## src/rtl/pipe_pkg.sv

```systemverilog
// Shared pipeline constants: result-select codes and load funct3 encodings.
// Used by control, memory and write-back stages.
package pipe_pkg;

  localparam int XLEN = 32;

  typedef enum logic [1:0] {
    RESULT_ALU  = 2'b00,
    RESULT_LOAD = 2'b01,
    RESULT_PC4  = 2'b10,
    RESULT_RSVD = 2'b11
  } result_src_e;

  localparam logic [2:0] F3_LB  = 3'b000;
  localparam logic [2:0] F3_LH  = 3'b001;
  localparam logic [2:0] F3_LW  = 3'b010;
  localparam logic [2:0] F3_LBU = 3'b100;
  localparam logic [2:0] F3_LHU = 3'b101;

endpackage

```

## src/rtl/writeback_stage_if.sv

```systemverilog
// M->W bundle, W-stage controls and write-back outputs.
// master = upstream/testbench side, slave = write-back stage.
interface writeback_stage_if #(
  parameter int XLEN  = 32,
  parameter int CNT_W = 64
);
  logic            ValidM;
  logic            RegWriteM;
  logic [1:0]      ResultSrcM;
  logic [4:0]      RdM;
  logic [2:0]      funct3M;
  logic [XLEN-1:0] ALUResultM;
  logic [XLEN-1:0] ReadDataM;
  logic [XLEN-1:0] PCPlus4M;
  logic            StallW;
  logic            FlushW;
  logic            RegWriteW;
  logic [4:0]      RdW;
  logic [XLEN-1:0] ResultW;
  logic            ValidW;
  logic [CNT_W-1:0] InstRet;

  modport master (
    output ValidM, RegWriteM, ResultSrcM, RdM, funct3M,
    output ALUResultM, ReadDataM, PCPlus4M, StallW, FlushW,
    input  RegWriteW, RdW, ResultW, ValidW, InstRet
  );

  modport slave (
    input  ValidM, RegWriteM, ResultSrcM, RdM, funct3M,
    input  ALUResultM, ReadDataM, PCPlus4M, StallW, FlushW,
    output RegWriteW, RdW, ResultW, ValidW, InstRet
  );
endinterface

```

## src/rtl/writeback_stage_load_extend.sv

```systemverilog
// Load data extraction: picks byte/halfword by offset and
// sign/zero-extends by funct3. Purely combinational.
module load_extend
  import pipe_pkg::*;
#(
  parameter int XLEN = 32
) (
  input  logic [2:0]      funct3_i,
  input  logic [1:0]      off_i,
  input  logic [XLEN-1:0] word_i,
  output logic [XLEN-1:0] ext_o
);

  logic [7:0]  byte_v;
  logic [15:0] half_v;

  // Halfword select ignores off[0]; misalignment is trapped upstream.
  always_comb begin
    byte_v = word_i[{off_i, 3'b000} +: 8];
    half_v = word_i[{off_i[1], 4'b0000} +: 16];
    ext_o  = word_i;
    unique case (funct3_i)
      F3_LB:   ext_o = {{(XLEN-8){byte_v[7]}}, byte_v};
      F3_LBU:  ext_o = {{(XLEN-8){1'b0}}, byte_v};
      F3_LH:   ext_o = {{(XLEN-16){half_v[15]}}, half_v};
      F3_LHU:  ext_o = {{(XLEN-16){1'b0}}, half_v};
      default: ext_o = word_i;
    endcase
  end

endmodule

```

## src/rtl/writeback_stage.sv

```systemverilog
// MEM/WB register, result select, reg-file write gating
// and retired-instruction counter.
module writeback_stage
  import pipe_pkg::*;
#(
  parameter int XLEN  = 32,
  parameter int CNT_W = 64
) (
  input logic clk,
  input logic rst,
  writeback_stage_if.slave bus
);

  logic            valid_q;
  logic            regwrite_q;
  logic [1:0]      src_q;
  logic [4:0]      rd_q;
  logic [2:0]      f3_q;
  logic [XLEN-1:0] alu_q;
  logic [XLEN-1:0] rdata_q;
  logic [XLEN-1:0] pc4_q;
  logic [CNT_W-1:0] cnt_q;
  logic [CNT_W-1:0] cnt_d;
  logic [XLEN-1:0] load_ext;
  logic [XLEN-1:0] result;

  // W pipeline register: reset > flush > stall > capture.
  always_ff @(posedge clk) begin
    if (rst || bus.FlushW) begin
      valid_q    <= 1'b0;
      regwrite_q <= 1'b0;
      src_q      <= '0;
      rd_q       <= '0;
      f3_q       <= '0;
      alu_q      <= '0;
      rdata_q    <= '0;
      pc4_q      <= '0;
    end else if (!bus.StallW) begin
      valid_q    <= bus.ValidM;
      regwrite_q <= bus.RegWriteM & bus.ValidM;
      src_q      <= bus.ResultSrcM;
      rd_q       <= bus.RdM;
      f3_q       <= bus.funct3M;
      alu_q      <= bus.ALUResultM;
      rdata_q    <= bus.ReadDataM;
      pc4_q      <= bus.PCPlus4M;
    end
  end

  // A stalled instruction counts once, when it finally leaves W.
  always_comb begin
    cnt_d = cnt_q;
    if (valid_q && !bus.StallW) cnt_d = cnt_q + 1'b1;
  end

  // Retired counter; reset discards the in-flight instruction.
  always_ff @(posedge clk) begin
    if (rst) cnt_q <= '0;
    else     cnt_q <= cnt_d;
  end

  load_extend #(.XLEN(XLEN)) u_ext (
    .funct3_i (f3_q),
    .off_i    (alu_q[1:0]),
    .word_i   (rdata_q),
    .ext_o    (load_ext)
  );

  // Final result select; reserved code falls back to ALU.
  always_comb begin
    result = alu_q;
    unique case (1'b1)
      (src_q == RESULT_LOAD): result = load_ext;
      (src_q == RESULT_PC4):  result = pc4_q;
      default:                result = alu_q;
    endcase
  end

  assign bus.RegWriteW = regwrite_q & valid_q & (rd_q != 5'd0);
  assign bus.RdW       = rd_q;
  assign bus.ResultW   = result;
  assign bus.ValidW    = valid_q;
  assign bus.InstRet   = cnt_q;

endmodule

```

## src/flat_wrapper.sv

```systemverilog
// flat-port wrapper written by rule: the top's interface ports become plain ports
module writeback_stage_flat import pipe_pkg::*;
#(
  parameter int XLEN  = 32,
  parameter int CNT_W = 64
)
  (clk, rst, bus_ValidM, bus_RegWriteM, bus_ResultSrcM, bus_RdM, bus_funct3M, bus_ALUResultM, bus_ReadDataM, bus_PCPlus4M, bus_StallW, bus_FlushW, bus_RegWriteW, bus_RdW, bus_ResultW, bus_ValidW, bus_InstRet);
  writeback_stage_if #(.XLEN(XLEN), .CNT_W(CNT_W)) bus_i ();
  input logic clk;
  input logic rst;
  input wire logic [$bits(bus_i.ValidM)-1:0] bus_ValidM;
  input wire logic [$bits(bus_i.RegWriteM)-1:0] bus_RegWriteM;
  input wire logic [$bits(bus_i.ResultSrcM)-1:0] bus_ResultSrcM;
  input wire logic [$bits(bus_i.RdM)-1:0] bus_RdM;
  input wire logic [$bits(bus_i.funct3M)-1:0] bus_funct3M;
  input wire logic [$bits(bus_i.ALUResultM)-1:0] bus_ALUResultM;
  input wire logic [$bits(bus_i.ReadDataM)-1:0] bus_ReadDataM;
  input wire logic [$bits(bus_i.PCPlus4M)-1:0] bus_PCPlus4M;
  input wire logic [$bits(bus_i.StallW)-1:0] bus_StallW;
  input wire logic [$bits(bus_i.FlushW)-1:0] bus_FlushW;
  output wire logic [$bits(bus_i.RegWriteW)-1:0] bus_RegWriteW;
  output wire logic [$bits(bus_i.RdW)-1:0] bus_RdW;
  output wire logic [$bits(bus_i.ResultW)-1:0] bus_ResultW;
  output wire logic [$bits(bus_i.ValidW)-1:0] bus_ValidW;
  output wire logic [$bits(bus_i.InstRet)-1:0] bus_InstRet;
  assign bus_i.ValidM = bus_ValidM;
  assign bus_i.RegWriteM = bus_RegWriteM;
  assign bus_i.ResultSrcM = bus_ResultSrcM;
  assign bus_i.RdM = bus_RdM;
  assign bus_i.funct3M = bus_funct3M;
  assign bus_i.ALUResultM = bus_ALUResultM;
  assign bus_i.ReadDataM = bus_ReadDataM;
  assign bus_i.PCPlus4M = bus_PCPlus4M;
  assign bus_i.StallW = bus_StallW;
  assign bus_i.FlushW = bus_FlushW;
  assign bus_RegWriteW = bus_i.RegWriteW;
  assign bus_RdW = bus_i.RdW;
  assign bus_ResultW = bus_i.ResultW;
  assign bus_ValidW = bus_i.ValidW;
  assign bus_InstRet = bus_i.InstRet;
  writeback_stage #(.XLEN(XLEN), .CNT_W(CNT_W)) u_core (.clk(clk), .rst(rst), .bus(bus_i));
endmodule
```

## config.mk

```make
export PLATFORM = asap7
export DESIGN_NAME = writeback_stage_flat
export DESIGN_NICKNAME = d
export VERILOG_FILES = /design/src/rtl/pipe_pkg.sv /design/src/rtl/writeback_stage_if.sv /design/src/rtl/writeback_stage_load_extend.sv /design/src/rtl/writeback_stage.sv /design/src/flat_wrapper.sv
export SDC_FILE = /design/constraint.sdc
export NUM_CORES = 1
export LEC_CHECK = 0
export BUFFER_PORTS_ARGS = -buffer_cell BUFx2_ASAP7_75t_R
export CAP_MARGIN = 5
export CORE_MARGIN = 2.5
export CORE_UTILIZATION = 50
export CORNER = WC
export DETAILED_ROUTE_END_ITERATION = 8
export GPL_TIMING_DRIVEN = 0
export MAX_ROUTING_LAYER = M5
export PLACE_DENSITY = 0.79
export SLEW_MARGIN = 10
export SYNTH_ARGS = -nofsm -noshare
export SYNTH_HDL_FRONTEND = slang
export SYNTH_HIERARCHICAL = 1
export SYNTH_MINIMUM_KEEP_SIZE = 0
export SYNTH_SLANG_ARGS = --single-unit
```

## constraint.sdc

```tcl
# times in ps, capacitances in fF
create_clock -name clk -period 480 [get_ports clk]
set_input_delay 24 -clock clk [delete_from_list [all_inputs] [get_ports clk]]
set_output_delay 24 -clock clk [all_outputs]
set_load 1 [all_outputs]
```

## asap7_excerpts/config.mk

```make
# Some lines of asap7/config.mk
# A value set with ?= is a default, which the design's own settings replace.
export DONT_USE_CELLS          = *x1p*_ASAP7* *xp*_ASAP7*
export DONT_USE_CELLS          += SDF* ICG*
export MIN_ROUTING_LAYER       ?= M2
export MIN_CLK_ROUTING_LAYER   ?= M4
export MAX_ROUTING_LAYER       ?= M7
```

## asap7_excerpts/tech.lef

```lef
# Some lines of asap7/lef/asap7_tech_1x_201209.lef
LAYER M2
  TYPE ROUTING ;
  DIRECTION HORIZONTAL ;
  WIDTH 0.018 ;
  PITCH 0.045 0.036 ;
END M2
LAYER M3
  TYPE ROUTING ;
  DIRECTION VERTICAL ;
  PITCH 0.036 ;
  WIDTH 0.018 ;
END M3
LAYER M4
  TYPE ROUTING ;
  DIRECTION HORIZONTAL ;
  PITCH 0.048 ;
  WIDTH 0.024 ;
END M4
LAYER M5
  TYPE ROUTING ;
  DIRECTION VERTICAL ;
  PITCH 0.048 ;
  WIDTH 0.024 ;
END M5
LAYER M6
  TYPE ROUTING ;
  DIRECTION HORIZONTAL ;
  PITCH 0.064 ;
  WIDTH 0.032 ;
END M6
LAYER M7
  TYPE ROUTING ;
  DIRECTION VERTICAL ;
  PITCH 0.064 ;
  WIDTH 0.032 ;
  TYPE ROUTING ;
  DIRECTION VERTICAL ;
END M7
# Some lines of asap7/lef/asap7sc7p5t_28_R_1x_220121a.lef
SITE asap7sc7p5t
  CLASS CORE ;
  SIZE 0.054 BY 0.270 ;
END asap7sc7p5t
```

## asap7_excerpts/setRC.tcl

```tcl
# Some lines of asap7/setRC.tcl
# kohm/um and fF/um, for estimates until the routed wires are extracted.
set_layer_rc -layer M2 -resistance 4.62311E-02 -capacitance 1.84542E-01
set_layer_rc -layer M3 -resistance 3.63251E-02 -capacitance 1.53955E-01
set_layer_rc -layer M4 -resistance 2.03083E-02 -capacitance 1.89434E-01
set_layer_rc -layer M5 -resistance 1.93005E-02 -capacitance 1.71593E-01
set_layer_rc -layer M6 -resistance 1.18619E-02 -capacitance 1.76146E-01
set_layer_rc -layer M7 -resistance 1.25311E-02 -capacitance 1.47030E-01
set_wire_rc -signal -resistance 3.23151E-02 -capacitance 1.73323E-01
set_wire_rc -clock -resistance 5.13971E-02 -capacitance 1.44549E-01
```

## asap7_excerpts/cells.lib

```liberty
/* Excerpt of the cell library that the flow read, with its values unchanged. Cells: for some kinds
   of gate, the type with the most instances after synthesis of the first run. It also covers part
   of the worst setup path after layout of the first run. Delay tables are given for some arcs of
   that path. Units and nominal conditions, the same in each file, are given once. Other cells,
   attributes and tables are omitted. */
/* asap7/lib/NLDM/asap7sc7p5t_AO_RVT_SS_nldm_211120.lib.gz */
library (asap7sc7p5t_AO_RVT_SS_nldm_211120) {
  delay_model : table_lookup;
  capacitive_load_unit (1,ff);
  leakage_power_unit : "1pW";
  time_unit : "1ps";
  voltage_unit : "1V";
  nom_temperature : 100;
  nom_voltage : 0.63;
  operating_conditions (PVT_0P63V_100C) {
    process : 1;
    temperature : 100;
    voltage : 0.63;
  }
  lu_table_template (delay_template_7x7_x1) {
    variable_1 : input_net_transition;
    variable_2 : total_output_net_capacitance;
  }
  cell (AO21x1_ASAP7_75t_R) {
    area : 0.08748;
    pin (Y) {
      direction : output;
      function : "(A1 * A2) + (B)";
      max_capacitance : 46.08;
      timing () {
        related_pin : "A2";
        timing_sense : positive_unate;
        timing_type : combinational;
        cell_fall (delay_template_7x7_x1) {
          index_1 ("5, 10, 20, 40, 80, 160, 320");
          index_2 ("0.72, 1.44, 2.88, 5.76, 11.52, 23.04, 46.08");
          values ( \
            "28.6796, 33.2512, 41.1163, 55.5401, 83.5719, 139.281, 250.574", \
            "29.8134, 34.3991, 42.2846, 56.7174, 84.7505, 140.468, 251.76", \
            "32.7014, 37.2763, 45.1823, 59.6192, 87.6683, 143.397, 254.684", \
            "38.4522, 42.9665, 50.8931, 65.2625, 93.3159, 149.058, 260.358", \
            "46.2973, 51.1757, 59.4184, 74.1947, 102.324, 158.032, 269.329", \
            "57.0604, 62.2124, 70.5925, 85.4702, 114.114, 170.025, 281.293", \
            "71.4606, 76.9944, 85.8811, 101.054, 129.435, 185.429, 296.743" \
          );
        }
      }
    }
    pin (A1) {
      direction : input;
      capacitance : 0.514506;
    }
    pin (A2) {
      direction : input;
      capacitance : 0.528252;
    }
    pin (B) {
      direction : input;
      capacitance : 0.529141;
    }
  }
}
/* asap7/lib/NLDM/asap7sc7p5t_INVBUF_RVT_SS_nldm_220122.lib.gz */
library (asap7sc7p5t_INVBUF_RVT_SS_nldm_211120) {
  cell (BUFx2_ASAP7_75t_R) {
    area : 0.0729;
    leakage_power () {
      value : 1885.9;
    }
    pin (Y) {
      direction : output;
      function : "A";
      max_capacitance : 92.16;
    }
    pin (A) {
      direction : input;
      capacitance : 0.5065;
    }
  }
  cell (INVx1_ASAP7_75t_R) {
    area : 0.04374;
    leakage_power () {
      value : 707.158;
    }
    pin (Y) {
      direction : output;
      function : "!A";
      max_capacitance : 46.08;
    }
    pin (A) {
      direction : input;
      capacitance : 0.578766;
    }
  }
}
/* asap7/lib/NLDM/asap7sc7p5t_OA_RVT_SS_nldm_211120.lib.gz */
library (asap7sc7p5t_OA_RVT_SS_nldm_211120) {
  cell (OA211x2_ASAP7_75t_R) {
    area : 0.11664;
    leakage_power () {
      value : 2244.72;
    }
    pin (Y) {
      direction : output;
      function : "(A1 * B * C) + (A2 * B * C)";
      max_capacitance : 92.16;
    }
    pin (A1) {
      direction : input;
      capacitance : 0.452518;
    }
    pin (A2) {
      direction : input;
      capacitance : 0.481403;
    }
    pin (B) {
      direction : input;
      capacitance : 0.364942;
    }
    pin (C) {
      direction : input;
      capacitance : 0.375156;
    }
  }
}
/* asap7/lib/NLDM/asap7sc7p5t_SEQ_RVT_SS_nldm_220123.lib */
library (asap7sc7p5t_SEQ_RVT_SS_nldm_220123) {
  cell (DFFHQNx1_ASAP7_75t_R) {
    area : 0.2916;
    leakage_power () {
      value : 3148.24;
    }
    pin (QN) {
      direction : output;
      function : "IQN";
      max_capacitance : 46.08;
    }
    pin (CLK) {
      direction : input;
      capacitance : 0.446638;
    }
    pin (D) {
      direction : input;
      capacitance : 0.524726;
    }
    ff (IQN,IQNN) {
      clocked_on : "CLK";
      next_state : "!D";
    }
  }
}
/* asap7/lib/NLDM/asap7sc7p5t_SIMPLE_RVT_SS_nldm_211120.lib.gz */
library (asap7sc7p5t_SIMPLE_RVT_SS_nldm_211120) {
  lu_table_template (delay_template_7x7_x1) {
    variable_1 : input_net_transition;
    variable_2 : total_output_net_capacitance;
  }
  cell (AND2x4_ASAP7_75t_R) {
    area : 0.1458;
    pin (Y) {
      direction : output;
      function : "(A * B)";
      max_capacitance : 184.32;
      timing () {
        related_pin : "B";
        timing_sense : positive_unate;
        timing_type : combinational;
        cell_fall (delay_template_7x7_x1) {
          index_1 ("5, 10, 20, 40, 80, 160, 320");
          index_2 ("2.88, 5.76, 11.52, 23.04, 46.08, 92.16, 184.32");
          values ( \
            "27.274, 31.8126, 39.748, 54.1699, 82.3439, 138.339, 250.042", \
            "28.8199, 33.4569, 41.3343, 55.7993, 83.9422, 139.936, 251.659", \
            "32.4194, 37.0414, 44.9391, 59.4154, 87.6378, 143.589, 255.31", \
            "39.4953, 43.9945, 51.88, 66.2392, 94.3813, 150.322, 262.038", \
            "50.3322, 55.2363, 63.3995, 77.981, 106.042, 161.738, 273.452", \
            "64.9086, 70.3989, 78.9589, 93.7569, 122.221, 178.089, 289.758", \
            "84.5638, 90.6354, 99.9345, 115.356, 143.649, 199.659, 311.316" \
          );
        }
      }
    }
    pin (A) {
      direction : input;
      capacitance : 0.952813;
    }
    pin (B) {
      direction : input;
      capacitance : 0.914873;
    }
  }
  cell (OR2x2_ASAP7_75t_R) {
    area : 0.08748;
    leakage_power () {
      value : 1874.86;
    }
    pin (Y) {
      direction : output;
      function : "(A) + (B)";
      max_capacitance : 92.16;
    }
    pin (A) {
      direction : input;
      capacitance : 0.473034;
    }
    pin (B) {
      direction : input;
      capacitance : 0.486821;
    }
  }
}
```

; ---- Cells and area after synthesis of the first run, for the excerpt's cell types
[synth_cells_by_type]
columns = lib_cell, n, total_area_um2
row1 = BUFx2, 192, 13.997
row2 = DFFHQNx1, 172, 50.155
row3 = INVx1, 152, 6.648
row4 = OA211x2, 150, 17.496
row5 = OR2x2, 94, 8.223
row6 = AO21x1, 79, 6.911
row7 = AND2x4, 1, 0.146
row8 = other types (22), 375, 39.862
row9 = total, 1215, 143.438

; ---- Cell delays on the worst setup path of the routed design of the first run
; With extracted wires. A load is pins plus wire; the timer also models wire resistance, so a delay can differ from the table's value at that load.
[layout_launch]
kind = register -> output
launch_clock_arrival_ps = 127.0
[layout_path_arcs]
columns = lib_cell, arc, edges, wire_delay_in_ps, in_slew_ps, output_load_fF, arc_delay_ps, out_arrival_ps
row1 = DFFHQNx1, CLK->QN, rise->rise, 0.0, 25.8, 1.13, 80.7, 207.7
row2 = INVx2, A->Y, rise->fall, 0.0, 33.8, 2.76, 20.3, 228.0
row3 = BUFx6f, A->Y, fall->fall, 0.3, 21.9, 2.78, 29.2, 257.6
row4 = AND2x4, B->Y, fall->fall, 0.6, 12.3, 0.59, 26.0, 284.1
row5 = AO21x1, B->Y, fall->fall, 0.0, 9.7, 1.75, 38.8, 322.9
row6 = AO32x2, B1->Y, fall->fall, 0.1, 26.3, 4.25, 70.4, 393.4
row7 = BUFx6f, A->Y, fall->fall, 0.5, 38.8, 6.11, 38.8, 432.7
row8 = AO221x1, C->Y, fall->fall, 0.3, 18.3, 2.23, 57.9, 490.9
row9 = AO21x1, A2->Y, fall->fall, 0.6, 35.2, 0.66, 36.7, 528.3
row10 = AO21x1, A2->Y, fall->fall, 0.1, 15.1, 0.98, 32.9, 561.2
row11 = BUFx2, A->Y, fall->fall, 0.1, 18.2, 1.55, 32.6, 593.9
[layout_capture]
arrival_time_ps = 594.2
required_time_ps = 456.0
path_slack_ps = -138.2

==> metrics.md, run 1 <==
| Metric | Value |
|---|---|
| Status | `finished with violations` |
| Failing checks | `setup timing` |
| Avg WL per Cell | `2.43 um` |
| Max Clk Rate | `1620 MHz` |
| Avg Inst Size Synth | `0.118 um2` |
| Final min period | `618 ps` |
| Remaining routing DRC violations | `0` |
| Critical Setup Path Class | `reg -> out` |
| Post-synthesis sequential area ratio | `35.0%` |
| Nets | `1772` |
| Clock share of power | `40.1%` |
| Antenna diodes | `0` |
| First-pass GRT wire length | `6390 um` |
| IO Port Bufs | `212` |
| Clk sink count | `172` |
| Placed Area | `163 um2` |
| Number of synthesized register bits | `172` |
| Final wirelength | `4350 um` |
| CP required | `456 ps` |
| FFs w/ async S/R, synth | `0%` |
| PD cells | `4270 mW/mm2` |
| Crit path DAT | `594 ps` |
| Power share of the combinational group | `16.1%` |
| Post-Layout Cell Count | `1795` |
| Reg2reg end | `u_core/bus.InstRet[57]` |
| R2R cell count | `7` |
| Final RePlAce weighted congestion | `0.633` |
| Final core occ | `67.2%` |
| Final Hold Slack | `5.86 ps` |
| Final period utilization | `129%` |
| Initial DRC count | `363` |
| Max FO, Critical Path | `10` |
| Vias in the first global route | `11900` |
| Area growth syn-to-layout | `30.0%` |
| Layout Skew | `9.25 ps` |
| Slew Limit Fails | `0` |
| Switching pwr | `0.191 mW` |
| DIE AREA | `481 um2` |
| Initial core utilization | `51.7%` |
| Initial DRT Pass Iterations | `4` |
| Netlist Area Pre-Place | `143 um2` |
| CTS Root Cell | `BUFx4` |
| Count leader, synth | `BUFx2` |
| Sw frac | `24.0%` |
| Vert. Die Dim | `21.9 um` |
| Leakage power | `2670 nW` |
| CTS Buffer Depth | `2` |
| Largest net degree at the start of global routing | `17` |
| Fin. Hold Viols | `0` |
| Ports | `215` |
| Post-DRT Antenna Nets | `0` |
| Worst slack at placement | `-66.0 ps` |
| Layout cell share with drive strength beyond 1 | `59.7%` |
| IR drop worst, VDD | `0.00288 V` |
| Reg area | `50.2 um2` |
| Max Cap Viol | `0` |
| Top cells by area, synth | `DFFHQNx1 35%, OA211x2 12%, BUFx2 9.8%` |
| Routed vias | `12900` |
| FP Rows | `61` |
| Worst Hold End | `u_core/bus.InstRet[2]` |
| CTS tree | `done` |
| Synth top cells by count | `192 x BUFx2, 172 x DFFHQNx1, 152 x INVx1, 150 x OA211x2, 94 x OR2x2` |
| Yosys top cell area share | `35.0%` |
| Worst setup EP type | `primary output` |
| R2r setup slk | `-17 ps` |
| Warnings, synthesis | `34` |
| Post-synthesis cell type count | `29` |
| WHS Path Cells | `3` |
| Setup TNS | `-3861 ps` |
| Critical Path Source Type | `register` |
| H-tree Lvls | `4` |
| CTS Buf Count | `17` |
| Area of the multi-input gates | `72.4 um2` |
| Total GRT Usage | `13.6%` |
| Dominant cell type by area after synthesis | `DFFHQNx1` |
| Die Width | `21.9 um` |
| RSZ-0062 raised after global routing | `true` |
| Worst Setup Slack, final | `-138 ps` |
| Synth Flop Type | `DFFHQNx1` |
| Core area | `277 um2` |
| Relative slew slack | `57.8%` |
| Hold/Removal Path Class | `in -> reg` |
| Vias per cell | `7.20` |
| Worst r2r src | `u_core/bus.InstRet[23]` |
| Synth Instances | `1215` |
| Clock slew at reported path FFs | `27 ps` |
| DP HPWL | `3220 um` |
| Worst-skew pair later-pin latency | `130 ps` |
| Seq pwr share | `43.9%` |
| Mapped Nets | `1327` |
| Remaining Overflow, GRT | `0` |
| Worst hold start | `bus_StallW` |
| Setup violators final | `42` |
| Final instance area | `186 um2` |
| Pint | `0.602 mW` |
| Worst-margin pin slew | `135 ps` |
| Tot Pwr | `0.796 mW` |
| Fill cells | `1373` |
| Placed Instances | `1549` |
==> layer usage <==
metal / global-route usage, % / up-vias / wire (um)
M4: 4.84 / 183 / 632
M3: 21.7 / 1061 / 2110
M2: 20.5 / 6706 / 1370
M1: - / 4973 / -
M7: - / - / 0
M5: 3.73 / 0 / 240
M6: - / 0 / 0
==> cell families after synthesis <==
group,share of synthesized area [%]
flops,35.0
buf+inv,15.2
compound gates,25.6
xor+xnor,0.335
simple gates,23.9
==> cell type report <==
cell class                 count  share of cell area [%]
tap                          122                    1.91
clock inverter                 8                   0.618
buffer                       193                    7.84
multi-input combinational    689                    38.8
inverter                     152                    3.58
clock buffer                  24                    2.78
sequential                   172                    26.9
timing repair buffer         435                    17.5
==> worst max path at each step <==
stage / from / endpoint / slack [ps]
2_1_floorplan: u_core/bus.InstRet[1] / u_core/bus.InstRet[56] / -40
3_3_place_gp: u_core/bus.InstRet[1] / u_core/bus.InstRet[56] / -67
6_report: u_core/alu_q[1] / bus_ResultW[7] / -138
5_1_grt: u_core/alu_q[1] / bus_ResultW[7] / -158
4_1_cts: u_core/alu_q[1] / bus_ResultW[7] / -139
3_5_place_dp: u_core/bus.InstRet[1] / u_core/bus.InstRet[56] / -66
==> registers in the layout, summed over array words and instances (netlist names) <==
signal and count:
u_core/f3_q 3, u_core/pc4_q 32, u_core/regwrite_q 1, u_core/src_q 2, u_core/alu_q 32, u_core/bus.InstRet 64, u_core/rdata_q 32, u_core/bus.RdW 5
u_core/bus.ValidW 1
==> placed cells by master, fill, tap and decap left out, drive strengths merged <==
cell type / Yosys / routed
NOR3: 9 / 9
OA21: 14 / 14
AOI211: 13 / 13
OR4: 45 / 45
OR2: 94 / 94
OR5: 16 / 16
AOI221: 1 / 1
BUF: 202 / 652
AO22: 6 / 6
AO221: 19 / 19
AO32: 1 / 1
NAND2: 77 / 77
NOR2: 13 / 13
OA211: 150 / 150
OR3: 35 / 35
DFFHQN: 172 / 172
OA22: 8 / 8
OAI21: 12 / 12
AO21: 79 / 79
CKINVDC: 0 / 2
XNOR2: 3 / 3
AND2: 49 / 49
INV: 152 / 158
AOI21: 3 / 3
AO222: 10 / 10
AND3: 30 / 30
AND5: 2 / 2
==> timing repair <==
action                                  4_1_cts  5_1_grt
gates resized for setup                      48       23
setup buffers                                59       20
endpoints found under the hold margin       115        1
gates cloned                                  1        0
hold buffers                                143        1
pin swaps                                    37       33
endpoints found under the setup margin       61       56
==> power by group through the flow <==
stage	Clock, mW	Sequential [mW]	Combinational (mW)
after global placement	0	0.360	0.107
after detailed placement	0	0.361	0.108
after floorplan	0	0.360	0.0779
after global routing	0.331	0.349	0.133
final	0.319	0.349	0.128
after CTS	0.319	0.349	0.126
==> worst max-delay path, cell delays in order, from the launching register on <==
cell	delay [ps]
DFFHQNx1	81
INVx2	20
BUFx6f	29
AND2x4	26
AO21x1	39
AO32x2	70
BUFx6f	39
AO221x1	58
AO21x1	37
AO21x1	33
BUFx2	33
No activity file was read; power rests on OpenSTA's default activity.
==> run 2, diff against run 1 <==
Settings changed: BUFFER_PORTS_ARGS -buffer_cell BUFx2_ASAP7_75t_R to -buffer_cell BUFx4_ASAP7_75t_R.
==> run 2 against run 1 <==
The run still ends with setup timing unresolved; non-clock buffer count down 97; global-route usage is 0.11 points higher; die area unchanged; clock-buffer cell count increased by 1; critical path depth is the same; routed wire length increased by 0.53%; via count is 2.8% lower; final cell count down 5.4%; largest power group unchanged.
==> metrics.md, run 2 (synthesis results as in run 1) <==
| Metric | Value |
|---|---|
| Tot Pwr | `0.788 mW` |
| Post-DRT Antenna Nets | `0` |
| Vias per cell | `7.40` |
| Final wirelength | `4380 um` |
| Layout cell share with drive strength beyond 1 | `57.2%` |
| DIE AREA | `481 um2` |
| Final min period | `628 ps` |
| Nets | `1675` |
| CP required | `456 ps` |
| Worst-skew pair later-pin latency | `128 ps` |
| Core area | `277 um2` |
| Worst setup EP type | `primary output` |
| Worst hold start | `bus_ReadDataM[6]` |
| CTS tree | `done` |
| Max Cap Viol | `0` |
| IO Port Bufs | `212` |
| Final period utilization | `131%` |
| Worst-path cell chain | `INVx2 -> BUFx6f -> AND2x4 -> AO21x1 -> AO32x2 -> BUFx6f -> AO222x2 -> AO21x1 -> AO21x1 -> BUFx4f` |
| Most common cell after layout, fill and taps aside | `BUFx2` |
| Worst path buffer plus inverter count | `4` |
| Vert. Die Dim | `21.9 um` |
| Slew Limit Fails | `0` |
| Critical Setup Path Class | `reg -> out` |
| Reg area | `50.2 um2` |
| Clk sink count | `172` |
| Fin. Hold Viols | `0` |
| Worst path max stage delay | `81 ps` |
| Worst r2r src | `u_core/bus.InstRet[21]` |
| Most frequent cells in the layout | `276 x BUFx2, 191 x BUFx4, 172 x DFFHQNx1` |
| Remaining routing DRC violations | `0` |
| Worst Setup Slack, final | `-148 ps` |
| Clock slew at reported path FFs | `28 ps` |
| Area growth syn-to-layout | `29.4%` |
| CP most frequent cell | `AO21x1` |
| DP HPWL | `3290 um` |
| Max Clk Rate | `1590 MHz` |
| Initial DRC count | `384` |
| Die Width | `21.9 um` |
| CP max-delay cell | `DFFHQNx1` |
| CTS Root Cell | `BUFx4` |
| IR drop worst, VDD | `0.00320 V` |
| Crit path DAT | `604 ps` |
| Remaining Overflow, GRT | `0` |
| Final RePlAce weighted congestion | `0.627` |
| CTS Buffer Depth | `2` |
| Total GRT Usage | `13.7%` |
| Layout Skew | `9.07 ps` |
| Setup violators final | `40` |
| Relative slew slack | `57.5%` |
| Placed Instances | `1549` |
| Worst path depth | `10` |
| Area of the multi-input gates | `72.0 um2` |
| Ports | `215` |
| Largest net degree at the start of global routing | `17` |
| Initial DRT Pass Iterations | `4` |
| Antenna diodes | `0` |
| CTS Buf Count | `17` |
| Hold/Removal Path Class | `in -> reg` |
| RSZ-0062 raised after global routing | `true` |
| Fill cells | `1363` |
| Family with the most delay on the worst path | `compound AO/OA/AOI/OAI gates` |
| Post-Layout Cell Count | `1698` |
| WHS Path Cells | `4` |
| Failing checks | `setup timing` |
| Worst slack at placement | `-69.3 ps` |
| R2R cell count | `7` |
| Max FO, Critical Path | `5` |
| PD cells | `4250 mW/mm2` |
| Max reg flops | `64` |
| H-tree Lvls | `4` |
| Critical Path Source Type | `register` |
| FP Rows | `61` |
| Leakage power | `2850 nW` |
| First-pass GRT wire length | `6390 um` |
| Vias in the first global route | `11500` |
| Final Hold Slack | `6.40 ps` |
| Critical path origin | `u_core/alu_q[1]` |
| Status | `finished with violations` |
| Routed vias | `12600` |
| Worst-margin pin slew | `136 ps` |
| Initial core utilization | `51.7%` |
| Avg WL per Cell | `2.58 um` |
## run 2: changes by cell type in the layout (fill, tap and decap cells not counted), moves of 2 or more
cell,delta
INVx5,+4
BUFx4,+190
BUFx4f,+26
BUFx3,-19
BUFx6f,+3
AND2x4,-2
BUFx2,-297
BUFx12f,+2
AND2x2,+2
INVx3,-4
## run 2: through the flow
stage	util (%)	instance area [um2]	setup TNS [ps]
6_report	66.9	186	-4211
4_1_cts	66.2	184	-4174
2_1_floorplan	-	144	-182
3_5_place_dp	60.8	169	-1339
3_3_place_gp	60.8	169	-1248
5_1_grt	66.9	186	-4838
## run 2: where the power goes
| part | total [mW] | switching, mW | internal [mW] |
|---|---|---|---|
| combinational | 0.127 | 0.0509 | 0.0734 |
| sequential | 0.349 | 0.00431 | 0.344 |
| clock | 0.312 | 0.136 | 0.177 |
## run 2: worst register-to-register path: cells and delay by family, from the launching register on
kind,cells,stage delay [ps]
AOI/OAI and AO/OA,1,20
and+or+nand+nor,4,286
buffers and inverters,2,77
DFF,1,88
## run 2: worst paths after layout
check                                               to  slack (ps)
worst max-delay path                    bus_ResultW[8]        -148
worst min register to register  u_core/bus.InstRet[61]          93
worst max register to register  u_core/bus.InstRet[57]         -18
worst min-delay path                 u_core/rdata_q[6]           6
## run 2: metal layers
metal,GRT usage [%],wire length [um],vias up
M1,-,-,4780
M2,21.2,1410,6564
M3,21.2,2090,1032
M4,4.90,625,182
M5,3.98,254,0
M6,-,0,0
M7,-,0,-
## run 2: cell type report
type | count | share of cell area, %
clock buffer | 25 | 2.71
clock inverter | 7 | 0.511
timing repair buffer | 341 | 17.5
sequential | 172 | 27.0
tap | 122 | 1.92
multi-input combinational | 689 | 38.8
buffer | 190 | 7.83
inverter | 152 | 3.64
## run 2: timing repair
action | 4_1_cts | 5_1_grt
endpoints found under the hold margin | 39 | 0
setup buffers | 66 | 22
pin swaps | 43 | 33
resized for setup | 59 | 20
gates cloned | 3 | 0
hold buffers | 38 | 0
endpoints found under the setup margin | 64 | 60
==> run 3, diff against run 2 <==
Settings changed: ABC_CLOCK_PERIOD_IN_PS from default to 480, CORE_UTILIZATION 50 to 35, GPL_TIMING_DRIVEN 0 to default, PLACE_DENSITY 0.79 to 0.6.
==> run 3 against run 2 <==
The run still ends with setup timing unresolved; setup slack improved by 38 ps; sequential share of layout area fell by 0.52 points; critical endpoint is now bus_ResultW[9]; largest power group unchanged; worst hold slack improved by 8.7 ps; sequential power barely moved; design area rose by 2.0%; non-clock buffer count rose by 30; utilization fell by 20 points; clock power rose by 7.1%.
==> metrics.md, run 3 (synthesis results as in run 1) <==
| Metric | Value |
|---|---|
| Status | `finished with violations` |
| Failing checks | `setup timing` |
| Area growth syn-to-layout | `32.0%` |
| Post-DRT Antenna Nets | `0` |
| Critical Path Source Type | `register` |
| R2r setup slk | `6 ps` |
| CP max-delay cell | `DFFHQNx1` |
| Initial core utilization | `35.5%` |
| Critical Setup Path Class | `reg -> out` |
| Worst path max stage delay | `82 ps` |
| Initial DRT Pass Iterations | `5` |
| Total GRT Usage | `10.9%` |
| Worst-margin pin slew | `262 ps` |
| Clock slew at reported path FFs | `28 ps` |
| Worst Setup Slack, final | `-109 ps` |
| Final instance area | `189 um2` |
| Die Width | `25.2 um` |
| Routed vias | `12500` |
| Vert. Die Dim | `25.2 um` |
| Final Hold Slack | `15.1 ps` |
| Leakage power | `2770 nW` |
| Final min period | `589 ps` |
| RSZ-0062 raised after global routing | `true` |
| Placed Instances | `1463` |
| CP most frequent cell | `AO21x1` |
| Setup violators final | `32` |
| Antenna diodes | `0` |
| CTS Root Cell | `BUFx4` |
| Vias per cell | `7.11` |
| IO Port Bufs | `214` |
| Core area | `404 um2` |
| Hold/Removal Path Class | `in -> reg` |
| Worst setup EP type | `primary output` |
| Layout Skew | `7.75 ps` |
| Largest net degree at the start of global routing | `94` |
| PD cells | `4330 mW/mm2` |
| Post-Layout Cell Count | `1757` |
| Max Clk Rate | `1700 MHz` |
| Layout cell share with drive strength beyond 1 | `58.3%` |
| CTS Buf Count | `17` |
| FP Rows | `74` |
| Max reg flops | `64` |
| Slew Limit Fails | `0` |
| CP required | `456 ps` |
| Ports | `215` |
| Fin. Hold Viols | `0` |
| Avg WL per Cell | `2.56 um` |
| Clk sink count | `172` |
| Crit path DAT | `566 ps` |
| Final period utilization | `123%` |
| Max FO, Critical Path | `7` |
| DIE AREA | `637 um2` |
| Final RePlAce weighted congestion | `0.636` |
| IR drop worst, VDD | `0.00304 V` |
| Most common cell after layout, fill and taps aside | `BUFx2` |
| Nets | `1708` |
| Remaining routing DRC violations | `0` |
| DP HPWL | `3320 um` |
| Most frequent cells in the layout | `323 x BUFx2, 186 x BUFx4, 170 x DFFHQNx1` |
| Worst-skew pair later-pin latency | `134 ps` |
| Placed Area | `162 um2` |
| Final wirelength | `4500 um` |
| H-tree Lvls | `4` |
| Max Cap Viol | `0` |
| CTS Buffer Depth | `2` |
| Worst-path cell chain | `INVx2 -> AND2x4 -> AO21x2 -> AO32x2 -> AO222x2 -> AO21x1 -> AO21x1 -> BUFx4f` |
| Relative slew slack | `18.1%` |
| First-pass GRT wire length | `6650 um` |
| Vias in the first global route | `11500` |
| CTS tree | `done` |
| Initial DRC count | `299` |
| Remaining Overflow, GRT | `0` |
==> run 3: what timing repair did <==
action | 4_1_cts | 5_1_grt
endpoints found under the hold margin | 136 | 0
cloned | 4 | 0
hold buffers | 251 | 0
endpoints found under the setup margin | 34 | 37
gates resized for setup | 38 | 19
pin swaps | 12 | 11
setup buffers | 1 | 6
==> run 3: where the power goes <==
group,internal (mW),leakage [nW],switching [mW]
Combinational,0.0811,2190,0.0536
Sequential,0.344,450,0.00433
Clock,0.185,126,0.148
==> run 3: path summary, 6_finish.rpt <==
kind	from	endpoint	cells past startpoint
worst min-delay path	rst	u_core/bus.InstRet[14]	4
worst max-delay path	u_core/alu_q[1]	bus_ResultW[9]	8
worst max register to register	u_core/bus.InstRet[29]	u_core/bus.InstRet[54]	5
worst min register to register	u_core/bus.InstRet[61]	u_core/bus.InstRet[61]	1
==> run 3: critical path: cells and delay by family (launching register included) <==
kind,cells,cell delay [ps]
AOI/OAI and AO/OA,5,259
buffers and inverters,2,56
DFF,1,82
and+or+nand+nor,1,33
==> run 3: per-stage QoR <==
step / setup slack, ps / utilization [%] / power (mW) / setup TNS (ps)
finish: -109 / 46.9 / 0.820 / -3181
global route: -136 / 46.9 / 0.842 / -4053
global placement: -12.3 / 40.1 / 0.467 / -75.3
detailed placement: -13.0 / 40.1 / 0.467 / -86.1
CTS: -115 / 46.7 / 0.823 / -3356
floorplan: -39.7 / - / 0.438 / -182
==> run 3: cell type report <==
class                      instances  area [um2]
clock buffer                      21        4.88
clock inverter                    11        2.35
fill                            2080         214
inverter                         152        6.78
multi-input combinational        692        72.2
sequential                       172        50.2
tap                              148        4.32
timing repair buffer             561        48.6
==> run 3: layer usage <==
| metal | track usage, % | vias to the layer above | routed length, um |
|---|---|---|---|
| M1 | - | 4857 | - |
| M2 | 17.9 | 6699 | 1730 |
| M3 | 15.7 | 779 | 2050 |
| M4 | 3.38 | 166 | 444 |
| M5 | 3.91 | 0 | 282 |
| M6 | - | 0 | 0 |
| M7 | - | - | 0 |
